--- src/rtl/csr_access_arbiter.sv ---
// Two-requester arbiter (core, ext) for a single-ported CSR bank: IDLE grants, ACCESS drives the bank, RESP returns the old value.
// Define CSR_ARB_ROUND_ROBIN_EN for round-robin ties; otherwise core has priority with a starvation guard for ext.

package csr_arb_pkg;

  typedef logic [11:0] csr_addr_t;
  typedef logic [4:0]  csr_r_t;
  typedef logic [31:0] csr_word_t;

  // RISC-V funct3 encodings; CSR_NONE is the idle value driven to the bank.
  typedef enum logic [2:0] {
    CSR_NONE = 3'b000,
    CSRRW    = 3'b001,
    CSRRS    = 3'b010,
    CSRRC    = 3'b011,
    CSRRWI   = 3'b101,
    CSRRSI   = 3'b110,
    CSRRCI   = 3'b111
  } csr_op_t;

endpackage

module csr_access_arbiter
  import csr_arb_pkg::*;
#(
  parameter int unsigned StarveLimit = 4
) (
  input  logic      clk,
  input  logic      reset,

  input  logic      core_req,
  input  csr_addr_t core_addr,
  input  csr_op_t   core_op,
  input  csr_r_t    core_zimm,
  input  csr_word_t core_data,
  output logic      core_gnt,
  output logic      core_rvalid,

  input  logic      ext_req,
  input  csr_addr_t ext_addr,
  input  csr_op_t   ext_op,
  input  csr_r_t    ext_zimm,
  input  csr_word_t ext_data,
  output logic      ext_gnt,
  output logic      ext_rvalid,

  output csr_word_t rdata,

  output logic      csr_enable,
  output csr_addr_t csr_addr,
  output csr_op_t   csr_op,
  output csr_r_t    rs1_zimm,
  output csr_word_t rs1_data,
  input  csr_word_t csr_rdata
);

  typedef enum logic [1:0] {
    S_IDLE   = 2'd0,
    S_ACCESS = 2'd1,
    S_RESP   = 2'd2
  } state_e;

  state_e    state_q, state_d;
  csr_addr_t addr_q;
  csr_op_t   op_q;
  csr_r_t    zimm_q;
  csr_word_t data_q;
  logic      winner_ext_q;
  csr_word_t rdata_q;

  logic      any_req;
  logic      ext_wins;
  logic      grant_valid;
  logic      in_access;

  assign any_req = core_req | ext_req;

`ifdef CSR_ARB_ROUND_ROBIN_EN
  // Points at the requester granted last; reset to ext so core wins the first tie.
  logic last_ext_q, last_ext_d;

  assign ext_wins = ext_req & (~core_req | ~last_ext_q);
`else
  localparam logic [3:0] StarveMax = 4'(StarveLimit);

  logic [3:0] starve_q, starve_d;

  assign ext_wins = ext_req & (~core_req | (starve_q == StarveMax));
`endif

  // Grants are suppressed while reset is high so a requester never sees a grant whose access is discarded.
  assign grant_valid = (state_q == S_IDLE) & any_req & ~reset;
  assign core_gnt    = grant_valid & ~ext_wins;
  assign ext_gnt     = grant_valid &  ext_wins;

  // NOTE: every signal assigned in an always_comb gets a default first, so no path can infer a latch.
  always_comb begin
    state_d = state_q;
    unique case (state_q)
      S_IDLE:   if (any_req) state_d = S_ACCESS;
      S_ACCESS: state_d = S_RESP;
      S_RESP:   state_d = S_IDLE;
      default:  state_d = S_IDLE;
    endcase
  end

`ifdef CSR_ARB_ROUND_ROBIN_EN
  always_comb begin
    last_ext_d = last_ext_q;
    if (grant_valid) last_ext_d = ext_wins;
  end
`else
  // A waiting ext accrues credit per core grant it loses; leaving or winning clears it.
  always_comb begin
    starve_d = starve_q;
    if (!ext_req || ext_gnt) begin
      starve_d = '0;
    end else if (core_gnt && (starve_q < StarveMax)) begin
      starve_d = starve_q + 4'd1;
    end
  end
`endif

  // NOTE: state is updated with non-blocking assignments only, so every register samples pre-edge values.
  // NOTE: the request/response datapath is reset too, because rdata and every csr_* output must read 0 after reset.
  always_ff @(posedge clk) begin
    if (reset) begin
      state_q      <= S_IDLE;
      addr_q       <= '0;
      op_q         <= CSR_NONE;
      zimm_q       <= '0;
      data_q       <= '0;
      winner_ext_q <= 1'b0;
      rdata_q      <= '0;
    end else begin
      state_q <= state_d;
      if (grant_valid) begin
        addr_q       <= ext_wins ? ext_addr : core_addr;
        op_q         <= ext_wins ? ext_op   : core_op;
        zimm_q       <= ext_wins ? ext_zimm : core_zimm;
        data_q       <= ext_wins ? ext_data : core_data;
        winner_ext_q <= ext_wins;
      end
      if (state_q == S_ACCESS) rdata_q <= csr_rdata;
    end
  end

`ifdef CSR_ARB_ROUND_ROBIN_EN
  always_ff @(posedge clk) begin
    if (reset) last_ext_q <= 1'b1;
    else       last_ext_q <= last_ext_d;
  end
`else
  always_ff @(posedge clk) begin
    if (reset) starve_q <= '0;
    else       starve_q <= starve_d;
  end
`endif

  assign in_access = (state_q == S_ACCESS);

  assign csr_enable = in_access;
  assign csr_addr   = in_access ? addr_q : '0;
  assign csr_op     = in_access ? op_q   : CSR_NONE;
  assign rs1_zimm   = in_access ? zimm_q : '0;
  assign rs1_data   = in_access ? data_q : '0;

  assign core_rvalid = (state_q == S_RESP) & ~winner_ext_q & ~reset;
  assign ext_rvalid  = (state_q == S_RESP) &  winner_ext_q & ~reset;
  assign rdata       = rdata_q;

endmodule

--- config.mk ---
export PLATFORM = ihp-sg13g2
export DESIGN_NAME = csr_access_arbiter
export DESIGN_NICKNAME = d
export VERILOG_FILES = /design/src/rtl/csr_access_arbiter.sv
export SDC_FILE = /design/constraint.sdc
export NUM_CORES = 1
export LEC_CHECK = 0
export BUFFER_PORTS_ARGS = -buffer_cell sg13g2_buf_4
export CAP_MARGIN = 15
export CORE_AREA = 35 35 230 233
export DETAILED_ROUTE_END_ITERATION = 8
export DIE_AREA = 0 0 265 268
export GPL_TIMING_DRIVEN = 0
export PLACE_DENSITY = 0.55
export SYNTH_ARGS = -nofsm -noshare
export SYNTH_HDL_FRONTEND = slang
export SYNTH_SLANG_ARGS = --single-unit
export TNS_END_PERCENT = 1
--- constraint.sdc ---
create_clock -name clk -period 0.9 [get_ports clk]
set_input_delay 0.09 -clock clk [delete_from_list [all_inputs] [get_ports clk]]
set_output_delay 0.09 -clock clk [all_outputs]
set_load 0.01 [all_outputs]
==> summary.md, run 1 <==
| Metric | Value |
|---|---|
| Placer Congestion | `roughly 0.6` |
| Power Density | `between 700 and 800 mW/mm²` |
| Post-layout nets | `around 1200` |
| Vias | `5662` |
| Tot GR Track Use | `6.64%` |
| Post-synthesis cell area | `0.00935 mm²` |
| Pre-CTS setup slack | `-0.717 ns` |
| Failing checks | `fanout limit, setup timing` |
| CP startpoint | `state_q[1]` |
| Final worst-path cycle share | `148%` |
| Cell chain of the critical path | `nor3_2 -> nand2b_2 -> buf_8 -> buf_16 -> buf_16 -> buf_16 -> buf_16 -> a21oi_2 -> buf_8` |
| Fin. Hold Viols | `0` |
| Detailed Route Iter0 Violations | `224` |
| CP top delay family | `buffers and inverters` |
| Clk pin slew, worst setup/hold paths | `0.03 ns` |
| Synth area leaders | `dfrbpq_1 (48%), a21oi_1 (8.8%), a221oi_1 (8.1%)` |
| Setup crit end | `core_gnt` |
| Max transition margin | `~90%` |
| Setup violators final | `138` |
| Placeable Area | `0.0376 mm²` |
| WL Metal3 | `17400 µm` |
| Avg Cell Area, Syn | `15.5 µm²` |
| Register area share after synthesis | `47.7%` |
| Synth-to-Final Area Change | `88.0%` |
| Startpoint types | `register` |
| FMAX | `752 MHz` |
| PortBufs | `227` |
| R2R Setup Slk | `-0.42 ns` |
| Crit path capture type | `output port` |
| CTS sink cnt | `91` |
| Tapcells | `0` |
| DP Cell Count | `976` |
| Ant. Diodes | `0` |
| Post-Synthesis Cells | `604` |
| Outcome | `complete, but fails checks` |
| Sequential power share | `a little under half` |
| Detailed Route WL | `36000 µm` |
| Reg2reg start | `starve_q[2]` |
| # DRC | `0` |
| Worst path bufs/invs | `6` |
| GRT overflow | `0` |
| Ys Warns | `1` |
| Int Power | `approximately 10000 µW` |
| Crit-path max cell delay | `0.19 ns` |
| Final Critical Period | `1.33 ns` |
| Worst path depth | `9` |
| Post-route Metal2 wirelength | `18000 µm` |
| Die height | `268 µm` |
| Worst-Margin Slew | `0.257 ns` |
| RSZ-0062 raised after global routing | `yes` |
| Max Fanout on Critical Path | `3` |
| H-tree Lvls | `4` |
| CTS tree | `done` |
| Root buf cell | `buf_8` |
| NetSw | `2400 µW` |
| Clock power frac | `32.5%` |
| Final WS setup | `-0.429 ns` |
| Clock skew | `0.00452 ns` |
| Slew Limit Fails | `0` |
| Worst hold slack | `0.0520 ns` |
| Worst Reg-to-Reg Cells | `12` |
| Total CTS buffers | `17` |
| Metal4 WL | `571 µm` |
| Vias per inst | `slightly above 5` |
| Tightest Hold Check Type | `in2reg` |
| CTS Buffer Depth | `2` |
| R2r endpoint | `winner_ext_q` |
| Antenna-violating nets left | `0` |
| CP Data Required Time | `slightly above 0.8 ns` |
| # IOs | `229` |
| Initial antenna violation count | `0` |
| Vias in the first global route | `6293` |
| Share of cells above drive strength 1 | `37.7%` |
| Insertion delay to the later sink of the worst-skew pair | `0.30 ns` |
| Hpwl dp | `28900 µm` |
| Logic gate share of total power | `between 10% and 20%` |
| Initial core utilization | `between 20 and 25%` |
| Drt pass-1 iters | `4` |
| First-pass GRT wire length | `51100 µm` |
| Pleak | `between 1 and 1.5 µW` |
| Die area | `0.0710 mm²` |
| Final std cells w/o fill | `1110` |
| Fillers | `2191` |
| Cell mode on critical path | `buf_16` |
| Sw Share | `19.4%` |
| Max-fanout violation count | `1` |
| Slowest-stage cell, CP | `dfrbpq_2` |
| Area fraction of the dominant cell type after synthesis | `between 40% and 50%` |
| Row cnt | `51` |
| Routed WL per cell | `32.4 µm` |
| Max cap viols | `0` |
| Die W | `265 µm` |
| Maximum vdd drop | `around 20 mV` |
| Crit Path Category | `reg2out` |
| Cell variety after synth | `29` |
| Synth area leader | `dfrbpq_1` |
| Crit path DAT | `roughly 1.2 ns` |
| Largest net degree at the start of global routing | `17` |
| Flops & latches, synth | `91` |
## state kept, by name (all words and copies together) (netlist names)
name,flops
addr_q,12
rdata,32
zimm_q,5
state_q,2
starve_q,4
op_q,3
winner_ext_q,1
data_q,32
## per-layer routing
| layer | track usage, % | up-vias | part of all wire [%] |
|---|---|---|---|
| Metal1 | - | 3044 | - |
| Metal2 | 15.1 | 2542 | 50 |
| Metal3 | 11.6 | 76 | 48 |
| Metal4 | 0.154 | 0 | 1.6 |
| Metal5 | 0 | - | 0 |
## tightest hold or removal path, cell delays in order
cell and delay [ns]:
buf_4 0.07, nand4_1 0.05, xor2_1 0.07, nor2_1 0.03
## metrics by stage
step	setup TNS [ns]	power (µW)	utilization, %	cell area [µm²]
after floorplan	0	6760	-	10000
after global placement	-17.49	7580	35.4	13300
after detailed placement	-67.91	7680	36.5	13700
after CTS	-37.21	12400	46.0	17300
after global routing	-48.05	12900	46.8	17600
final	-35.61	12400	46.8	17600
## cells in the final DEF (no fill, tap or decap), types with 2 or more instances in the layout
| cell type | netlist | final |
|---|---|---|
| o21ai_1 | 54 | 54 |
| and2_1 | 53 | 53 |
| nand2_2 | 0 | 2 |
| nand3b_1 | 2 | 2 |
| dfrbpq_2 | 0 | 5 |
| a221oi_1 | 52 | 52 |
| inv_1 | 61 | 65 |
| dlygate4sd3_1 | 0 | 84 |
| nor2_1 | 56 | 4 |
| buf_8 | 8 | 67 |
| a21oi_1 | 91 | 79 |
| nor4_1 | 3 | 3 |
| nor2_2 | 2 | 54 |
| buf_1 | 11 | 47 |
| buf_16 | 5 | 34 |
| buf_2 | 23 | 25 |
| nand2_1 | 67 | 65 |
| dfrbpq_1 | 91 | 86 |
| buf_4 | 12 | 213 |
| tiehi | 1 | 91 |
| a21oi_2 | 0 | 12 |
## layout make-up
class / instances / area (µm²) / area share (%)
plain buffers: 58 / 1060 / 6.02
clock buffers: 17 / 749 / 4.26
clock inverters: 5 / 27.2 / 0.155
inverters: 62 / 345 / 1.96
multi-input cells: 391 / 3930 / 22.4
flip-flops and latches: 91 / 4470 / 25.4
tie cells: 91 / 660 / 3.76
repair buffers: 395 / 6350 / 36.1
## worst min-delay path by stage
stage                             start     endpoint  slack (ns)  depth (start not counted)
after CTS                      core_req  starve_q[1]        0.03                          4
after floorplan            csr_rdata[0]     rdata[0]        0.20                          2
final                          core_req  starve_q[1]        0.05                          4
after global placement    csr_rdata[11]    rdata[11]        0.26                          3
after detailed placement   csr_rdata[3]     rdata[3]        0.26                          3
after global routing           core_req  starve_q[1]        0.05                          4
## repair_timing
action                                  4_1_cts  5_1_grt
gates resized for setup                     208       35
hold buffers                                 84        0
gates cloned                                  0        0
pin swaps                                     9       19
endpoints found under the setup margin      145      142
endpoints found under the hold margin        84        0
setup buffers                                32        3
## power by group through the flow
stage               Combinational (µW)  Clock [µW]  Sequential, µW
global placement                  1620           0            5950
global route                      2620        4300            5930
floorplan                          803           0            5960
detailed placement                1720           0            5960
finish                            2430        4020            5910
CTS                               2350        4140            5910
## cells in the mapped netlist
cell      number
nand3_1        1
a21o_2         1
nand3b_1       2
nand4_1        1
buf_2         23
nor4_1         3
a221oi_1      52
nor3_2         1
a21o_1         1
nor2_1        56
nor2b_1        1
buf_16         5
or3_1          1
tiehi          1
buf_8          8
nor2b_2        1
a21oi_1       91
xor2_1         1
nor2_2         2
nand2_1       67
mux2_1         1
nand2b_2       1
inv_2          1
buf_1         11
dfrbpq_1      91
buf_4         12
o21ai_1       54
and2_1        53
inv_1         61
## cells by family (layout without fill, tap and decap cells)
kind of cell,Yosys count,count (layout),share of synthesized area (%)
and+or+nand+nor,190,190,16.5
DFF,91,91,47.7
other,1,91,0.0776
buffers and inverters,121,537,13.0
muxes,1,1,0.194
xor gates and xnor gates,1,1,0.155
AOI/OAI and AO/OA,199,199,22.4
Note: power is estimated with default switching activity, not from simulation.
==> run 2: changes to the inputs <==
Settings changed: PLACE_DENSITY 0.55 to 0.53.
Clock period 0.9 ns to 1.5 ns, I/O delays scaled along.
==> run 2 against run 1 <==
Effect of this change: the run ends with fanout limit unresolved; register-to-register slack improved by 0.43 ns; first-iteration DRC count rose by 26%; critical endpoint is now winner_ext_q; highest routed layer is now Metal5; sequential share of layout area rose by 4.0 points; final area fell by 14%; worst hold slack got worse by 0.031 ns; critical path depth rose by 6; largest cell class unchanged.
==> summary.md, run 2 (synthesis results as in run 1) <==
| Metric | Value |
|---|---|
| Vias per inst | `around 5.3` |
| Slowest-stage cell, CP | `dfrbpq_2` |
| Placeable Area | `0.0376 mm²` |
| Hpwl dp | `28900 µm` |
| # DRC | `0` |
| First-pass GRT wire length | `49100 µm` |
| Max cap viols | `0` |
| Max transition margin | `88.9%` |
| Synth-to-Final Area Change | `62.4%` |
| Clk pin slew, worst setup/hold paths | `0.03 ns` |
| CP top delay family | `buffers and inverters` |
| Worst path bufs/invs | `11` |
| Maximum vdd drop | `7.65 mV` |
| Die area | `0.0710 mm²` |
| Crit path DAT | `1.67 ns` |
| Fillers | `2399` |
| Fin. Hold Viols | `0` |
| Post-layout nets | `1170` |
| Detailed Route WL | `34800 µm` |
| Setup violators final | `0` |
| Pleak | `1.51 µW` |
| Most frequent cells in the layout | `buf_4 (243), tiehi (91), a21oi_1 (88)` |
| Max-fanout violation count | `1` |
| Crit path capture type | `register` |
| Final worst-path cycle share | `between 90% and 100%` |
| Die height | `268 µm` |
| Tightest Hold Check Type | `in2reg` |
| Tot GR Track Use | `6.43%` |
| Routed WL per cell | `between 30 and 40 µm` |
| CTS Buffer Depth | `2` |
| Final std cells w/o fill | `1033` |
| Insertion delay to the later sink of the worst-skew pair | `0.30 ns` |
| Tapcells | `0` |
| Startpoint types | `register` |
| PortBufs | `227` |
| Placer Congestion | `0.585` |
| Ant. Diodes | `0` |
| Detailed Route Iter0 Violations | `between 200 and 300` |
| # IOs | `229` |
| Vias | `5460` |
| Crit-path max cell delay | `between 0.15 and 0.2 ns` |
| Cell chain of the critical path | `nor2b_2 -> a21o_2 -> buf_8 -> buf_16 -> buf_8 -> buf_16 -> nand3_1 -> buf_1 -> buf_2 -> buf_1 -> buf_1 -> buf_1 -> buf_1 -> buf_1 -> a21oi_2` |
| Crit Path Category | `reg2reg` |
| CP Data Required Time | `about 1.7 ns` |
| Outcome | `complete, but fails checks` |
| Share of cells above drive strength 1 | `31.9%` |
| Vias in the first global route | `6017` |
| Initial core utilization | `24.9%` |
| Largest net degree at the start of global routing | `17` |
| Pre-CTS setup slack | `-0.180 ns` |
| DP Cell Count | `976` |
| Failing checks | `fanout limit` |
| FMAX | `673 MHz` |
| RSZ-0062 raised after global routing | `yes` |
| GRT overflow | `0` |
| Power Density | `467 mW/mm²` |
| Drt pass-1 iters | `5` |
| Commonest non-fill, non-tap cell in the layout | `buf_4` |
| Initial antenna violation count | `0` |
| Clock skew | `0.00629 ns` |
| CTS sink cnt | `91` |
| Root buf cell | `buf_8` |
| Cell mode on critical path | `buf_1` |
| Slew Limit Fails | `0` |
| CTS tree | `done` |
| Antenna-violating nets left | `0` |
| Worst-Margin Slew | `~0.28 ns` |
| Final Critical Period | `1.49 ns` |
| Die W | `about 270 µm` |
| Total CTS buffers | `17` |
| Max Fanout on Critical Path | `8` |
| Row cnt | `51` |
| H-tree Lvls | `4` |
| Final WS setup | `about 0.013 ns` |
run 2: worst reg2reg max path, stage delays in order (launching register included):
cell	delay (ns)
dfrbpq_2	0.19
nor2b_2	0.12
a21o_2	0.12
buf_8	0.08
buf_16	0.08
buf_8	0.08
buf_16	0.07
nand3_1	0.09
buf_1	0.09
buf_2	0.07
buf_1	0.07
buf_1	0.06
buf_1	0.07
buf_1	0.06
buf_1	0.07
a21oi_2	0.05
run 2: worst paths after layout:
check                                   start           end  slack [ns]  cells past startpoint
worst min-delay path            csr_rdata[23]     rdata[23]        0.02                      3
worst min register to register      rdata[21]     rdata[21]        0.30                      2
worst max-delay path              starve_q[2]  winner_ext_q        0.01                     15
worst max register to register    starve_q[2]  winner_ext_q        0.01                     15
run 2: per-layer routing:
| layer | part of all wire [%] | routed length (µm) | global-route usage [%] |
|---|---|---|---|
| Metal4 | 2.1 | 729 | 0.0950 |
| Metal2 | 48 | 16700 | 14.2 |
| Metal5 | 0.037 | 13 | 0 |
| Metal3 | 50 | 17400 | 11.6 |
run 2: power by group:
group / internal [µW] / total (µW) / switching (µW)
registers: 3510 / 3550 / 37.8
logic: 604 / 1120 / 521
clock network: 1610 / 2420 / 812
total: 5720 / 7090 / 1370
run 2: through the flow:
step                      hold slack, ns  instance area, µm²  util (%)  total power (µW)  setup TNS, ns
final                             0.0208               15200      40.4              7090              0
after global routing             0.00206               15200      40.4              7380         -0.786
after CTS                      0.0000500               14900      39.7              7130        -0.0279
after detailed placement           0.293               13700      36.5              4610          -5.87
after global placement             0.290               13300      35.4              4550              0
after floorplan                    0.256               10000         -              4060              0
run 2: layout make-up:
class	count	area, µm²	area share [%]
timing repair buffer	317	4340	28.6
clock buffer	17	749	4.93
inverter	62	341	2.25
sequential	91	4470	29.4
clock inverter	5	27.2	0.179
tie	91	660	4.35
buffer	59	894	5.89
multi-input combinational	391	3710	24.4
run 2: repair_timing:
action / CTS / global route
hold buffers: 9 / 5
gates resized for setup: 31 / 27
hold endpoints to repair: 9 / 5
endpoints found under the setup margin: 91 / 44
pin swaps: 2 / 4
setup buffers: 21 / 4
==> run 3: changes to the inputs <==
Settings changed: PLACE_DENSITY 0.53 to 0.55.
Clock period 1.5 ns to 1.3 ns, I/O delays scaled along.
==> run 3 against run 2 <==
Effect of this change: critical path type is now reg2out; clock power is 16% higher; count of clock-buffer cells in the layout unchanged; global-route usage increased by 0.19 points; utilization rose by 4.5 points; critical endpoint is now csr_addr[7]; the flow finishes with violations (fanout limit, setup timing); worst hold slack is essentially flat.
==> summary.md, run 3 (synthesis results as in run 1) <==
| Metric | Value |
|---|---|
| Outcome | `complete, but fails checks` |
| Failing checks | `fanout limit, setup timing` |
| Fillers | `2277` |
| Setup Total Neg Slack | `-0.647 ns` |
| Total CTS buffers | `17` |
| Slew Limit Fails | `0` |
| NetSw | `1660 µW` |
| Drt pass-1 iters | `4` |
| Hpwl dp | `29200 µm` |
| Most frequent cells in the layout | `buf_4 (213), tiehi (91), a21oi_1 (87)` |
| CTS Buffer Depth | `2` |
| Logic gate share of total power | `18.6%` |
| Clock power frac | `33.0%` |
| First-pass GRT wire length | `50700 µm` |
| Vias | `roughly 5700` |
| Cell mode on critical path | `buf_16` |
| Sequential power share | `between 40% and 50%` |
| PortBufs | `between 200 and 250` |
| Final Critical Period | `1.34 ns` |
| Antenna-violating nets left | `0` |
| Die height | `268 µm` |
| DP Cell Count | `976` |
| Die W | `265 µm` |
| Slowest-stage cell, CP | `dfrbpq_2` |
| Initial core utilization | `24.9%` |
| Largest net degree at the start of global routing | `17` |
| Synth-to-Final Area Change | `80.3%` |
| Final std cells w/o fill | `roughly 1100` |
| Cell chain of the critical path | `buf_8 -> inv_8 -> nand2_2 -> buf_8 -> buf_16 -> buf_16 -> buf_16 -> buf_16 -> nor2_2 -> buf_8` |
| CP Data Required Time | `1.17 ns` |
| # IOs | `229` |
| Die area | `0.0710 mm²` |
| Row cnt | `51` |
| Startpoint types | `register` |
| Placeable Area | `0.0376 mm²` |
| Ant. Diodes | `0` |
| Post-layout nets | `1233` |
| Worst hold slack | `0.0205 ns` |
| Fin. Hold Viols | `0` |
| Detailed Route Iter0 Violations | `229` |
| FMAX | `746 MHz` |
| Pleak | `1.45 µW` |
| Tapcells | `0` |
| # DRC | `0` |
| Clk pin slew, worst setup/hold paths | `0.03 ns` |
| Setup violators final | `26` |
| Final WS setup | `-0.0399 ns` |
| FF+latch area | `about 0.0045 mm²` |
| Clock skew | `0.00302 ns` |
| Maximum vdd drop | `8.62 mV` |
| Post-route Metal2 wirelength | `18500 µm` |
| GRT overflow | `0` |
| Crit path DAT | `1.21 ns` |
| Initial antenna violation count | `0` |
| CTS tree | `done` |
| Vias per inst | `5.23` |
| Multi-input gate area | `a little under 0.004 mm²` |
| Tot GR Track Use | `6.62%` |
| Placer Congestion | `0.600` |
| Max transition margin | `89.1%` |
| Commonest non-fill, non-tap cell in the layout | `buf_4` |
| Detailed Route WL | `36300 µm` |
| Crit Path Category | `reg2out` |
| Sw Share | `19.6%` |
| Worst-Margin Slew | `0.273 ns` |
| RSZ-0062 raised after global routing | `yes` |
| Core Util, Final | `44.9%` |
| Max Fanout on Critical Path | `8` |
| Crit path capture type | `output port` |
| Insertion delay to the later sink of the worst-skew pair | `0.30 ns` |
| Routed WL per cell | `33.1 µm` |
| Tightest Hold Check Type | `in2reg` |
| Share of cells above drive strength 1 | `36.1%` |
| WL Metal3 | `17100 µm` |
| Int Power | `6810 µW` |
| Power Density | `roughly 500 mW/mm²` |
| Vias in the first global route | `6026` |
| Metal4 WL | `715 µm` |
| Final worst-path cycle share | `103%` |
| Crit-path max cell delay | `0.20 ns` |
| Root buf cell | `buf_8` |
| Max-fanout violation count | `1` |
| Max cap viols | `0` |
| CTS sink cnt | `91` |
| H-tree Lvls | `4` |
[run 3: cell count changes in the layout (fill, tap and decap cells not counted), moves of 2 or more]
cell / change
nor2_1: -38
buf_2: +16
inv_8: +2
dlygate4sd3_1: +49
buf_16: +7
nor2_2: +38
buf_4: -30
buf_1: -11
buf_8: +32
[run 3: per-layer routing]
layer,vias up,track usage [%],part of all wire [%]
Metal5,-,0,0
Metal3,111,11.3,47
Metal2,2607,15.5,51
Metal4,0,0.0831,2.0
Metal1,3010,-,-
[run 3: power by group through the flow]
stage	Sequential [µW]	Combinational, µW	Clock, µW
global route	4100	1710	2980
CTS	4090	1470	2870
floorplan	4130	556	0
detailed placement	4130	1190	0
finish	4090	1580	2800
global placement	4120	1120	0
[run 3: path summary, 6_finish.rpt]
| check | start | end | slack (ns) | depth (start not counted) |
|---|---|---|---|---|
| max | state_q[1] | csr_addr[7] | -0.04 | 10 |
| min | core_data[0] | data_q[0] | 0.02 | 3 |
| min reg2reg | rdata[26] | rdata[26] | 0.30 | 2 |
| max reg2reg | state_q[1] | winner_ext_q | -0.02 | 14 |
[run 3: repair_timing]
item                                    in CTS  in global routing
hold endpoints to repair                    57                  6
resized for setup                          102                 88
pin swaps                                    3                  8
setup buffers                               34                 10
endpoints found under the setup margin     102                 98
hold buffers                                57                  6
[run 3: area by class of cell]
cell class | count | area share [%]
clock buffer | 17 | 4.44
clock inverter | 5 | 0.161
buffer | 58 | 6.28
multi-input combinational | 391 | 22.9
timing repair buffer | 381 | 33.7
sequential | 91 | 26.5
tie | 91 | 3.92
inverter | 62 | 2.16
[run 3: metrics by stage]
step                setup WS (ns)  area (µm²)  power (µW)
finish                    -0.0399       16900        8470
global route               -0.136       16900        8790
CTS                       -0.0785       16300        8430
detailed placement         -0.388       13700        5320
global placement            0.179       13300        5240
floorplan                   0.392       10000        4680
[run 3: critical path, delay by kind of cell, from the launching register on]
kind	cells	cell delay, ns
buffers and inverters	8	0.57
flip-flops	1	0.20
AND/OR/NAND/NOR	2	0.13
